### config.mk
export PLATFORM = ihp-sg13g2
export DESIGN_NAME = if_fetch_stage
export DESIGN_NICKNAME = d
export VERILOG_FILES = /design/src/rtl/if_fetch_stage.sv
export SDC_FILE = /design/constraint.sdc
export NUM_CORES = 1
export LEC_CHECK = 0
export BUFFER_PORTS_ARGS = -buffer_cell sg13g2_buf_2
export CAP_MARGIN = 20
export CORE_ASPECT_RATIO = 0.8
export CORE_MARGIN = 20
export CORE_UTILIZATION = 57
export CTS_CLUSTER_SIZE = 7
export DETAILED_ROUTE_END_ITERATION = 10
export GPL_ROUTABILITY_DRIVEN = 0
export PLACE_DENSITY = 0.88
export SLEW_MARGIN = 20
export SYNTH_ARGS = -nofsm -noshare
export SYNTH_HDL_FRONTEND = slang
export SYNTH_SLANG_ARGS = --single-unit
### constraint.sdc
create_clock -name clk -period 2.6 [get_ports clk]
set_input_delay 0.13 -clock clk [delete_from_list [all_inputs] [get_ports clk]]
set_output_delay 0.13 -clock clk [all_outputs]
set_load 0.01 [all_outputs]
### src/rtl/if_fetch_stage.sv
// if_fetch_stage: MIPS32 IF stage owning the PC and IF/ID register, with stall and redirect control.
// Optional perf counters (fetch_cnt, bubble_cnt) are enabled by defining IF_PERF_CNT_EN.
module if_fetch_stage #(
  parameter logic [31:0] RESET_PC   = 32'h0000_0000,
  parameter int unsigned IMEM_BYTES = 32
) (
  input  logic        clk,
  input  logic        reset,
  input  logic        stall,
  input  logic        redirect_valid,
  input  logic [31:0] redirect_target,
  input  logic [31:0] instruction,
  output logic [31:0] pc,
  output logic [31:0] if_id_pc4,
  output logic [31:0] if_id_instr,
  output logic        if_id_valid,
  output logic        addr_err,
  output logic        oor_fetch
`ifdef IF_PERF_CNT_EN
  ,
  output logic [31:0] fetch_cnt,
  output logic [31:0] bubble_cnt
`endif
);
  logic [31:0] pc_q, pc_d, pc4_q, pc4_d, instr_q, instr_d;
  logic        valid_q, valid_d, aerr_q, aerr_d, oor_q, oor_d;
  logic        in_range;
  assign in_range = pc_q < 32'(IMEM_BYTES);
  always_comb begin
    pc_d    = pc_q;
    pc4_d   = pc4_q;
    instr_d = instr_q;
    valid_d = valid_q;
    aerr_d  = 1'b0;
    oor_d   = 1'b0;
    if (redirect_valid) begin
      pc_d    = {redirect_target[31:2], 2'b00};
      pc4_d   = '0;
      instr_d = '0;
      valid_d = 1'b0;
      aerr_d  = |redirect_target[1:0];
    end else if (!stall) begin
      pc_d    = pc_q + 32'd4;
      pc4_d   = pc_q + 32'd4;
      instr_d = in_range ? instruction : '0;
      valid_d = in_range;
      oor_d   = !in_range;
    end
  end
  always_ff @(posedge clk or negedge reset) begin
    if (!reset) begin
      pc_q    <= RESET_PC;
      pc4_q   <= '0;
      instr_q <= '0;
      valid_q <= 1'b0;
      aerr_q  <= 1'b0;
      oor_q   <= 1'b0;
    end else begin
      pc_q    <= pc_d;
      pc4_q   <= pc4_d;
      instr_q <= instr_d;
      valid_q <= valid_d;
      aerr_q  <= aerr_d;
      oor_q   <= oor_d;
    end
  end
  assign pc          = pc_q;
  assign if_id_pc4   = pc4_q;
  assign if_id_instr = instr_q;
  assign if_id_valid = valid_q;
  assign addr_err    = aerr_q;
  assign oor_fetch   = oor_q;
`ifdef IF_PERF_CNT_EN
  logic [31:0] fetch_cnt_q, bubble_cnt_q;
  logic        fetch_inc, bubble_inc;
  // both counters saturate at all-ones rather than wrapping
  assign fetch_inc  = !redirect_valid && !stall && in_range && ~&fetch_cnt_q;
  assign bubble_inc = (redirect_valid || (!stall && !in_range)) && ~&bubble_cnt_q;
  always_ff @(posedge clk or negedge reset) begin
    if (!reset) begin
      fetch_cnt_q  <= '0;
      bubble_cnt_q <= '0;
    end else begin
      fetch_cnt_q  <= fetch_cnt_q + {31'd0, fetch_inc};
      bubble_cnt_q <= bubble_cnt_q + {31'd0, bubble_inc};
    end
  end
  assign fetch_cnt  = fetch_cnt_q;
  assign bubble_cnt = bubble_cnt_q;
`endif
endmodule

==> impl_metrics.py, run 1 <==
metrics = {
    "outcome": {
        "outcome": "finished with violations",
        "violations": "max-fanout violations",
    },
    "timing": {
        "finalCriticalPeriod_ps": 1870,
        "maxSlewViolCount": 0,
        "drv_fanout": 1,
        "finalClockSkew_ps": 7.62,
        "slew_headroom": 0.839,
        "max_freq_mhz": 536,
        "hold_viol_final": 0,
        "tightest_slew_ps": 403,
        "finalCritPeriodShare": 0.718,
        "setup_violations": 0,
        "tns_ps": 0,
        "rsz0062_at_grt": "false",
        "finalWorstSetupSlack_ps": 734,
    },
    "critical_path": {
        "worst-r2r-cell-count": 7,
        "critPathCaptureType": "flip-flop",
        "cp-start-kind": "flip-flop",
        "rrSetupSlack_ps": 730,
        "rr_startpoint": "pc[3]",
        "path_class": "reg -> reg",
        "crit_fanout": 8,
        "crit_start": "pc[3]",
        "worstPathRequired_ps": 2770,
        "arrival_ps": 2040,
        "timing.rr.end": "pc[22]",
    },
    "route": {
        "drt_first_pass_iters": 5,
        "drtAntennaViolNets": 0,
        "wl_per_cell_um": 31.1,
        "vias_per_cell": 6.46,
        "num_vias": 4783,
        "drt_first_iter_violations": 318,
        "post-route-drc-count": 0,
        "drt_wl_total_mm": 23.0,
    },
    "grt": {
        "grt_pass1_vias": 4892,
        "grt_pass1_wl_mm": 34.8,
        "antenna_found_initial": 0,
        "grt_start_max_net_pins": 17,
        "grt_util_all_layers": 0.108,
        "grt_overflow": 0,
    },
    "min_path": {
        "hold_end": "pc[9]",
        "hold_depth": 3,
        "min_from": "redirect_target[9]",
        "hold_class": "in -> reg",
    },
    "pwr": {
        "pwr_density_cell_nw_per_um2": 335,
        "power_w": 0.00384,
        "p_leak_nw": 347,
        "ir_drop_uv": 6160,
    },
    "die": {
        "well_tap_count": 0,
        "die-height_um": 155,
        "core_um2": 15600,
        "start_util": 0.598,
        "die_w_um": 183,
        "dieArea_um2": 28300,
        "fp-row-count": 29,
        "ios": 167,
    },
    "logic_synthesis": {
        "yosys_warnings": 1,
        "syn_inst": 533,
        "synth_top_cells_by_count": "96 x dfrbpq_1, 54 x nand2_1, 50 x nor2_1, 50 x xnor2_1, 49 x o21ai_1",
        "synth_area_um2": 9350,
        "yosysSeqAreaShare": 0.503,
        "synth_ff_type": "dfrbpq_1",
        "yosys.cell_types.count": 31,
        "synth_top_area_cell": "dfrbpq_1",
        "ys_ff_latch": 96,
        "synth_area_leaders": "dfrbpq_1 50%, xnor2_1 7.8%, buf_8 5.3%",
        "avgSynthCellArea_um2": 17.5,
        "synth_top_cell_area_share": 0.503,
        "synth_most_common_cell": "dfrbpq_1",
    },
    "placement": {
        "preCtsSetupSlack_ps": 821,
        "dpl.hpwl_mm": 17.7,
        "port_buffers": 164,
    },
    "flow_run": {
        "drv_cap": 0,
    },
    "clocking": {
        "clkTransAtPathRegs_ps": 30,
        "clk_latency_ps": 300,
        "ctsResizeCount": 0,
        "cts-root-buf": "buf_8",
        "cts_buffers": 17,
        "clk_path_buf_depth": 2,
        "cts_tree": "done",
        "cts.sinks": 96,
        "htreeDepth": 4,
    },
    "cells_and_area": {
        "layout.nets": 810,
        "antennaDiodeCount": 0,
        "drive_above_1_share": 0.257,
        "area_growth_pct": 22.7,
    },
}
[how the worst max path moves through the flow]
| stage | depth (start not counted) | endpoint | slack, ps |
|---|---|---|---|
| final | 7 | pc[22] | 730 |
| after global routing | 7 | pc[22] | 610 |
| after CTS | 7 | pc[22] | 770 |
| after detailed placement | 7 | pc[22] | 820 |
| after global placement | 7 | pc[22] | 950 |
| after floorplan | 7 | pc[28] | 1350 |
[cell usage in the layout, fill, tap and decap left out, drive strengths merged, types with 2 or more instances in the layout]
| cell type | n |
|---|---|
| a22oi | 32 |
| and2 | 6 |
| nand2 | 54 |
| tielo | 2 |
| nor4 | 24 |
| nor3 | 26 |
| a21oi | 28 |
| dlygate4sd3 | 17 |
| nand4 | 13 |
| nand3 | 8 |
| nor2b | 2 |
| xor2 | 6 |
| xnor2 | 50 |
| o21ai | 49 |
| and3 | 2 |
| dfrbpq | 96 |
| nor2 | 50 |
| buf | 250 |
| and4 | 7 |
| inv | 14 |
[cells by family after synthesis]
family | synth area share
and+or+nand+nor | 0.187
AOI/OAI and AO/OA | 0.115
DFF | 0.503
buffers and inverters | 0.105
xor gates and xnor gates | 0.0870
muxes | 0.00194
other | 0.000776
[per-stage QoR]
step | hold WS [ps] | area, µm² | std cells | util
detailed placement | 293 | 10400 | 706 | 0.668
CTS | 0.0607 | 11400 | 739 | 0.733
global placement | 289 | 10400 | 706 | 0.668
finish | 5.85 | 11500 | 740 | 0.734
floorplan | 227 | 9360 | 534 | -
global route | 1.62 | 11500 | 740 | 0.734
[worst max-delay path, stage by stage (launching register included)]
cell and delay [ps]:
dfrbpq_1 250, and4_1 280, buf_1 190, nand4_1 350, buf_1 230, nor4_1 200, xnor2_1 150, o21ai_1 80
[flip-flops by register name, summed over array words and instances (netlist names)]
signal / count
if_id_instr: 32
pc: 30
if_id_pc4: 31
if_id_valid: 1
addr_err: 1
oor_fetch: 1
[final cells by class]
| type | instances | area (µm²) |
|---|---|---|
| sequential | 96 | 4700 |
| tie | 2 | 14.5 |
| inverter | 14 | 76.2 |
| clock buffer | 17 | 749 |
| fill | 666 | 4160 |
| timing repair buffer | 250 | 2270 |
| multi-input combinational | 361 | 3660 |
[routing by layer]
metal | track usage | vias up | wire, µm
Metal3 | 0.164 | 181 | 9720
Metal4 | 0.00576 | 2 | 1190
Metal2 | 0.279 | 2274 | 12100
Metal5 | 0 | - | 5
Metal1 | - | 2326 | -
[power by group]
group | internal (W) | switching [W]
clock | 0.000920 | 0.000435
sequential | 0.00208 | 0.0000687
combinational | 0.000150 | 0.000182
total | 0.00315 | 0.000686
[repair_timing]
action,in CTS,in global routing
hold buffers,16,1
setup buffers,0,0
hold endpoints to repair,16,1
No activity file was read; power rests on OpenSTA's default activity.
==> run 2, diff against run 1 <==
--- a/config.mk
+++ b/config.mk
@@ -9,11 +9,11 @@
 export CAP_MARGIN = 20
 export CORE_ASPECT_RATIO = 0.8
 export CORE_MARGIN = 20
-export CORE_UTILIZATION = 57
+export CORE_UTILIZATION = 53
 export CTS_CLUSTER_SIZE = 7
 export DETAILED_ROUTE_END_ITERATION = 10
 export GPL_ROUTABILITY_DRIVEN = 0
-export PLACE_DENSITY = 0.88
+export PLACE_DENSITY = 0.82
 export SLEW_MARGIN = 20
 export SYNTH_ARGS = -nofsm -noshare
 export SYNTH_HDL_FRONTEND = slang
==> constraint.sdc (replaced) <==
create_clock -name clk -period 2 [get_ports clk]
set_input_delay 0.1 -clock clk [delete_from_list [all_inputs] [get_ports clk]]
set_output_delay 0.1 -clock clk [all_outputs]
set_load 0.01 [all_outputs]
==> run 2 against run 1 <==
  * The run still ends with max-fanout violations unresolved
  * Sequential cell count is the same
  * Clock skew shrank 3.3 ps
  * Final area grew 6.0%
  * Via count grew 1.8%
  * Hold slack gained 2.6 ps
  * Clock power grew 31%
  * Worst setup slack lost 450 ps
  * Critical path type unchanged
  * Largest power group unchanged
==> impl_metrics.py, run 2 (synthesis results as in run 1) <==
metrics = {
    "outcome": {
        "outcome": "finished with violations",
        "violations": "max-fanout violations",
    },
    "critical_path": {
        "arrival_ps": 1870,
        "critPathCaptureType": "flip-flop",
        "worstPathRequired_ps": 2160,
        "cp-start-kind": "flip-flop",
        "crit_fanout": 8,
        "path_class": "reg -> reg",
    },
    "clocking": {
        "cts-root-buf": "buf_8",
        "cts_buffers": 17,
        "clk_latency_ps": 290,
        "clk_path_buf_depth": 2,
        "clkTransAtPathRegs_ps": 30,
        "ctsResizeCount": 0,
        "cts.sinks": 96,
        "postCtsSetupBuffers": 0,
        "htreeDepth": 4,
        "cts_tree": "done",
        "ctsHoldBuffers": 58,
    },
    "timing": {
        "maxSlewViolCount": 0,
        "tns_ps": 0,
        "finalClockSkew_ps": 4.29,
        "slew_headroom": 0.835,
        "max_freq_mhz": 582,
        "setup_violations": 0,
        "finalCriticalPeriod_ps": 1720,
        "tightest_slew_ps": 413,
        "rsz0062_at_grt": "false",
        "finalCritPeriodShare": 0.858,
        "hold_viol_final": 0,
        "drv_fanout": 1,
    },
    "grt": {
        "grt_overflow": 0,
        "grt_pass1_vias": 5043,
        "antenna_found_initial": 0,
        "grt_start_max_net_pins": 17,
        "grt_util_all_layers": 0.105,
        "grt_pass1_wl_mm": 36.2,
    },
    "cells_and_area": {
        "area_growth_pct": 30.1,
        "layout_common_cells": "164 x buf_2, 96 x dfrbpq_1, 70 x buf_1",
        "drive_above_1_share": 0.243,
        "fin_cells": 783,
        "mostFrequentLayoutCell": "buf_2",
        "antennaDiodeCount": 0,
        "fillerInstances": 689,
        "multi_input_area_um2": 3660,
        "ff_latch_area_um2": 4700,
        "largest_reg_flops": 32,
        "layout.nets": 853,
    },
    "route": {
        "wl_per_cell_um": 30.4,
        "post-route-drc-count": 0,
        "drt_wl_total_mm": 23.8,
        "num_vias": 4869,
        "drtAntennaViolNets": 0,
        "drt_first_pass_iters": 4,
        "drt_first_iter_violations": 433,
        "vias_per_cell": 6.22,
    },
    "die": {
        "core_um2": 16800,
        "fp-row-count": 30,
        "well_tap_count": 0,
        "ios": 167,
        "die_w_um": 188,
        "die-height_um": 159,
        "dieArea_um2": 29900,
        "start_util": 0.556,
    },
    "placement": {
        "port_buffers": 164,
        "dpl.hpwl_mm": 17.8,
        "dp.cells": 707,
    },
    "pwr": {
        "ir_drop_uv": 6120,
        "p_leak_nw": 400,
        "pwr_density_cell_nw_per_um2": 415,
    },
    "flow_run": {
        "drv_cap": 0,
    },
    "min_path": {
        "hold_class": "in -> reg",
    },
}
==> run 2: cell count changes in the layout (fill, tap and decap cells not counted) <==
cell / previous run / this run
buf_1: 69 / 70
dlygate4sd3_1: 17 / 59
==> run 2: layer usage <==
metal	vias to the layer above	track usage	wire, µm
Metal5	-	0	44
Metal4	4	0.00589	1170
Metal3	152	0.162	10400
Metal1	2412	-	-
Metal2	2301	0.264	12200
==> run 2: per-stage QoR <==
stage / power [W] / hold WS, ps / util / instance area, µm² / worst slack [ps]
floorplan: 0.00306 / 197 / - / 9360 / 754
finish: 0.00505 / 8.44 / 0.723 / 12200 / 283
global placement: 0.00320 / 267 / 0.621 / 10400 / 450
detailed placement: 0.00321 / 269 / 0.621 / 10400 / 404
CTS: 0.00505 / 0.414 / 0.722 / 12100 / 358
global route: 0.00517 / 3.22 / 0.723 / 12200 / 133
==> run 2: layout make-up <==
cell class,count,share of cell area
clock buffers,17,0.0616
tie cells,2,0.00119
flip-flops and latches,96,0.387
repair buffers,293,0.243
multi-input cells,361,0.301
inverters,14,0.00627
==> run 2: worst paths after layout <==
path	from	to	slack, ps	depth (start not counted)
setup / recovery	pc[21]	if_id_instr[21]	280	7
hold / removal	instruction[3]	if_id_instr[3]	8	3
setup reg to reg	pc[21]	if_id_instr[21]	280	7
hold reg to reg	if_id_pc4[1]	if_id_pc4[1]	300	1
max in group asynchronous	reset	pc[20]	1280	4
min in group asynchronous	reset	if_id_pc4[5]	50	1
==> run 2: critical path, cell delays in order (launching register included) <==
cell and delay, ps:
dfrbpq_1 170, buf_1 180, nor4_2 200, nand4_1 230, nor3_2 340, buf_1 230
a22oi_1 120, nor2_1 110
==> run 2: power breakdown <==
group	switching [W]	internal, W	total [W]
sequential	0.0000887	0.00270	0.00279
combinational	0.000241	0.000239	0.000480
clock	0.000576	0.00120	0.00177
==> run 3, diff against run 2 <==
--- a/config.mk
+++ b/config.mk
@@ -5,14 +5,16 @@
 export SDC_FILE = /design/constraint.sdc
 export NUM_CORES = 1
 export LEC_CHECK = 0
+export ABC_AREA = 1
 export BUFFER_PORTS_ARGS = -buffer_cell sg13g2_buf_2
 export CAP_MARGIN = 20
 export CORE_ASPECT_RATIO = 0.8
 export CORE_MARGIN = 20
-export CORE_UTILIZATION = 53
+export CORE_UTILIZATION = 51
 export CTS_CLUSTER_SIZE = 7
 export DETAILED_ROUTE_END_ITERATION = 10
 export GPL_ROUTABILITY_DRIVEN = 0
+export MAX_ROUTING_LAYER = Metal4
 export PLACE_DENSITY = 0.82
 export SLEW_MARGIN = 20
 export SYNTH_ARGS = -nofsm -noshare
==> run 3 against run 2 <==
  * The run ends with max-fanout violations, negative setup slack unresolved
  * Sequential power hardly changed
  * Clock skew is 2.4 ps higher
  * Worst setup slack worse by 370 ps
  * Non-clock buffer count is 23 lower
  * Wire length is 11% lower
  * Hold slack better by 2.1 ps
  * Final cell count is 1.0% higher
  * Die area is 9.2% lower
  * Final area is 7.0% lower
  * Synthesized cell count is 3.9% lower
  * Utilization is 4.7 points higher
  * Critical path depth is 11 higher
  * Critical endpoint is now if_id_pc4[30]
  * Largest cell class unchanged
==> impl_metrics.py, run 3 <==
metrics = {
    "outcome": {
        "outcome": "finished with violations",
        "violations": "max-fanout violations, negative setup slack",
    },
    "clocking": {
        "cts-root-buf": "buf_8",
        "cts_tree": "done",
        "cts_buffers": 17,
        "cts.sinks": 96,
        "clk_latency_ps": 290,
        "clkTransAtPathRegs_ps": 30,
        "htreeDepth": 4,
        "clk_path_buf_depth": 2,
    },
    "die": {
        "core_um2": 14700,
        "die-height_um": 151,
        "well_tap_count": 0,
        "die_w_um": 179,
        "dieArea_um2": 27200,
        "fp-row-count": 28,
        "ios": 167,
        "start_util": 0.539,
    },
    "timing": {
        "setup_violations": 6,
        "finalWorstSetupSlack_ps": -88.8,
        "finalClockSkew_ps": 6.72,
        "rsz0062_at_grt": "true",
        "tightest_slew_ps": 294,
        "finalCriticalPeriod_ps": 2090,
        "hold_viol_final": 0,
        "slew_headroom": 0.883,
        "maxSlewViolCount": 0,
        "drv_fanout": 1,
        "max_freq_mhz": 479,
        "whs_ps": 10.5,
        "finalCritPeriodShare": 1.04,
    },
    "pwr": {
        "p_int_w": 0.00419,
        "power_frac_comb": 0.083,
        "p_clk_frac": 0.368,
        "ir_drop_uv": 14300,
        "seqPwrFrac": 0.548,
        "p_switching_w": 0.000873,
        "p_leak_nw": 311,
        "p_sw_frac": 0.172,
        "pwr_density_cell_nw_per_um2": 448,
    },
    "min_path": {
        "hold_class": "in -> reg",
    },
    "logic_synthesis": {
        "synth_top_cell_area_share": 0.594,
        "synth_top_cells_by_count": "125 x nand2_1, 97 x inv_1, 96 x dfrbpq_1, 63 x nand3_1, 62 x o21ai_1",
        "yosys.cell_types.count": 18,
        "synthXorXnorAreaFrac": 0,
        "synth_comb_area_leader": "simple AND/OR/NAND/NOR gates",
        "synthMuxAreaShare": 0,
        "synth_area_um2": 7920,
        "yosys_warnings": 1,
        "yosysSeqAreaShare": 0.594,
        "synth-compound-area-share": 0.0724,
        "synth_most_common_cell": "nand2_1",
        "synth_top_area_cell": "dfrbpq_1",
        "synth_ff_type": "dfrbpq_1",
        "synthSimpleGateAreaFrac": 0.242,
        "syn_inst": 512,
        "ys_ff_latch": 96,
        "avgSynthCellArea_um2": 15.5,
        "synth_area_leaders": "dfrbpq_1 59%, nand2_1 11%, nand3_1 7.2%",
    },
    "flow_run": {
        "drv_cap": 0,
    },
    "grt": {
        "antenna_found_initial": 0,
        "grt_overflow": 0,
        "grtUsagemetal3": 0.140,
        "busiest_layer": "Metal2",
        "grt_pass1_vias": 4494,
        "grtUsagemetal2": 0.282,
        "grt_start_max_net_pins": 17,
        "use_metal4": 0.00646,
        "grt_pass1_wl_mm": 31.8,
        "grt_util_all_layers": 0.143,
    },
    "route": {
        "drt_first_iter_violations": 286,
        "drtAntennaViolNets": 0,
        "drt_first_pass_iters": 4,
        "post-route-drc-count": 0,
        "wl_per_cell_um": 26.8,
        "num_vias": 4451,
        "vias_per_cell": 5.63,
        "drt_wl_total_mm": 21.2,
    },
    "cells_and_area": {
        "multi_input_area_um2": 2500,
        "ff_latch_area_um2": 4710,
        "area_growth_pct": 42.7,
        "antennaDiodeCount": 0,
        "layout_common_cells": "168 x buf_2, 121 x nand2_1, 96 x inv_1",
        "drive_above_1_share": 0.258,
        "final_area_um2": 11300,
        "fillerInstances": 593,
        "largest_reg_flops": 32,
        "mostFrequentLayoutCell": "buf_2",
        "layout.nets": 847,
    },
    "critical_path": {
        "cp-start-kind": "flip-flop",
        "critPathMaxStageDelay_ps": 190,
        "crit_top_cell": "nor3_2",
        "path_buf_inv": 4,
        "slowest_stage": "dfrbpq_2",
        "crit_fanout": 4,
        "path_class": "reg -> reg",
        "cpLargestDelayFamily": "simple AND/OR/NAND/NOR gates",
        "arrival_ps": 2250,
        "path_cells": "nand2_2, nor3_2, nand4_1, nor3_2, nand4_1, buf_2, nor3_2, nand4_1, buf_2, nor3_2, nand3_1, buf_4, buf_4, nor2_2, nand2_2, nand2_2, nand3_1, o21ai_1",
        "critPathCaptureType": "flip-flop",
        "worstPathRequired_ps": 2160,
    },
    "placement": {
        "port_buffers": 164,
        "place_area_um2": 9580,
        "dpl.hpwl_mm": 15.5,
    },
}
[run 3: metrics by stage]
| step | utilization | cells | TNS (ps) | power [W] | setup WS, ps |
|---|---|---|---|---|---|
| 2_1_floorplan | - | 513 | 0 | 0.00294 | 4.37 |
| 3_3_place_gp | 0.652 | 701 | 0 | 0.00314 | 29.8 |
| 3_5_place_dp | 0.652 | 701 | -350 | 0.00315 | -101 |
| 4_1_cts | 0.761 | 780 | -8.30 | 0.00506 | -8.30 |
| 5_1_grt | 0.770 | 791 | -1860 | 0.00519 | -248 |
| 6_report | 0.770 | 791 | -347 | 0.00506 | -88.8 |
[run 3: power groups by stage]
stage	clock network [W]	logic, W	registers [W]
final	0.00186	0.000422	0.00278
after global routing	0.00194	0.000462	0.00278
after CTS	0.00188	0.000410	0.00278
after detailed placement	0	0.000356	0.00280
after global placement	0	0.000346	0.00279
after floorplan	0	0.000134	0.00281
[run 3: cells by family (layout without fill, tap and decap cells)]
| logic type | count (synthesis) | count (layout) |
|---|---|---|
| AOI/OAI and AO/OA | 63 | 63 |
| buffers and inverters | 121 | 399 |
| DFF | 96 | 96 |
| other | 1 | 2 |
| and+or+nand+nor | 231 | 231 |
[run 3: layer usage]
metal | routed length [µm] | vias up | part of all wire
Metal5 | 0 | - | 0
Metal2 | 11700 | 2027 | 0.55
Metal4 | 1460 | 0 | 0.069
Metal1 | - | 2222 | -
Metal3 | 8070 | 202 | 0.38
[run 3: area by class of cell]
type,instances,share of cell area
flip-flops and latches,96,0.416
repair buffers,270,0.238
multi-input cells,294,0.221
clock buffers,31,0.0753
inverters,98,0.0478
tie cells,2,0.00128
[run 3: path summary, 6_finish.rpt]
| path | endpoint | from | slack [ps] | depth (start not counted) |
|---|---|---|---|---|
| setup / recovery | if_id_pc4[30] | pc[2] | -90 | 18 |
| hold / removal | pc[9] | redirect_target[9] | 10 | 3 |
| setup reg to reg | if_id_pc4[30] | pc[2] | -90 | 18 |
| hold reg to reg | if_id_instr[15] | if_id_instr[15] | 290 | 2 |
| max in group asynchronous | addr_err | reset | 1240 | 4 |
| min in group asynchronous | pc[9] | reset | 50 | 1 |
[run 3: tightest hold or removal path: stages]
cell and delay, ps:
buf_2 50, nand2_1 50, nand3_1 40
[run 3: what timing repair did]
item	in CTS	in global routing
gates cloned	0	0
setup buffers	5	10
setup endpoints to repair	6	22
hold buffers	43	2
pin swaps	4	11
endpoints found under the hold margin	42	2
gates resized for setup	0	5
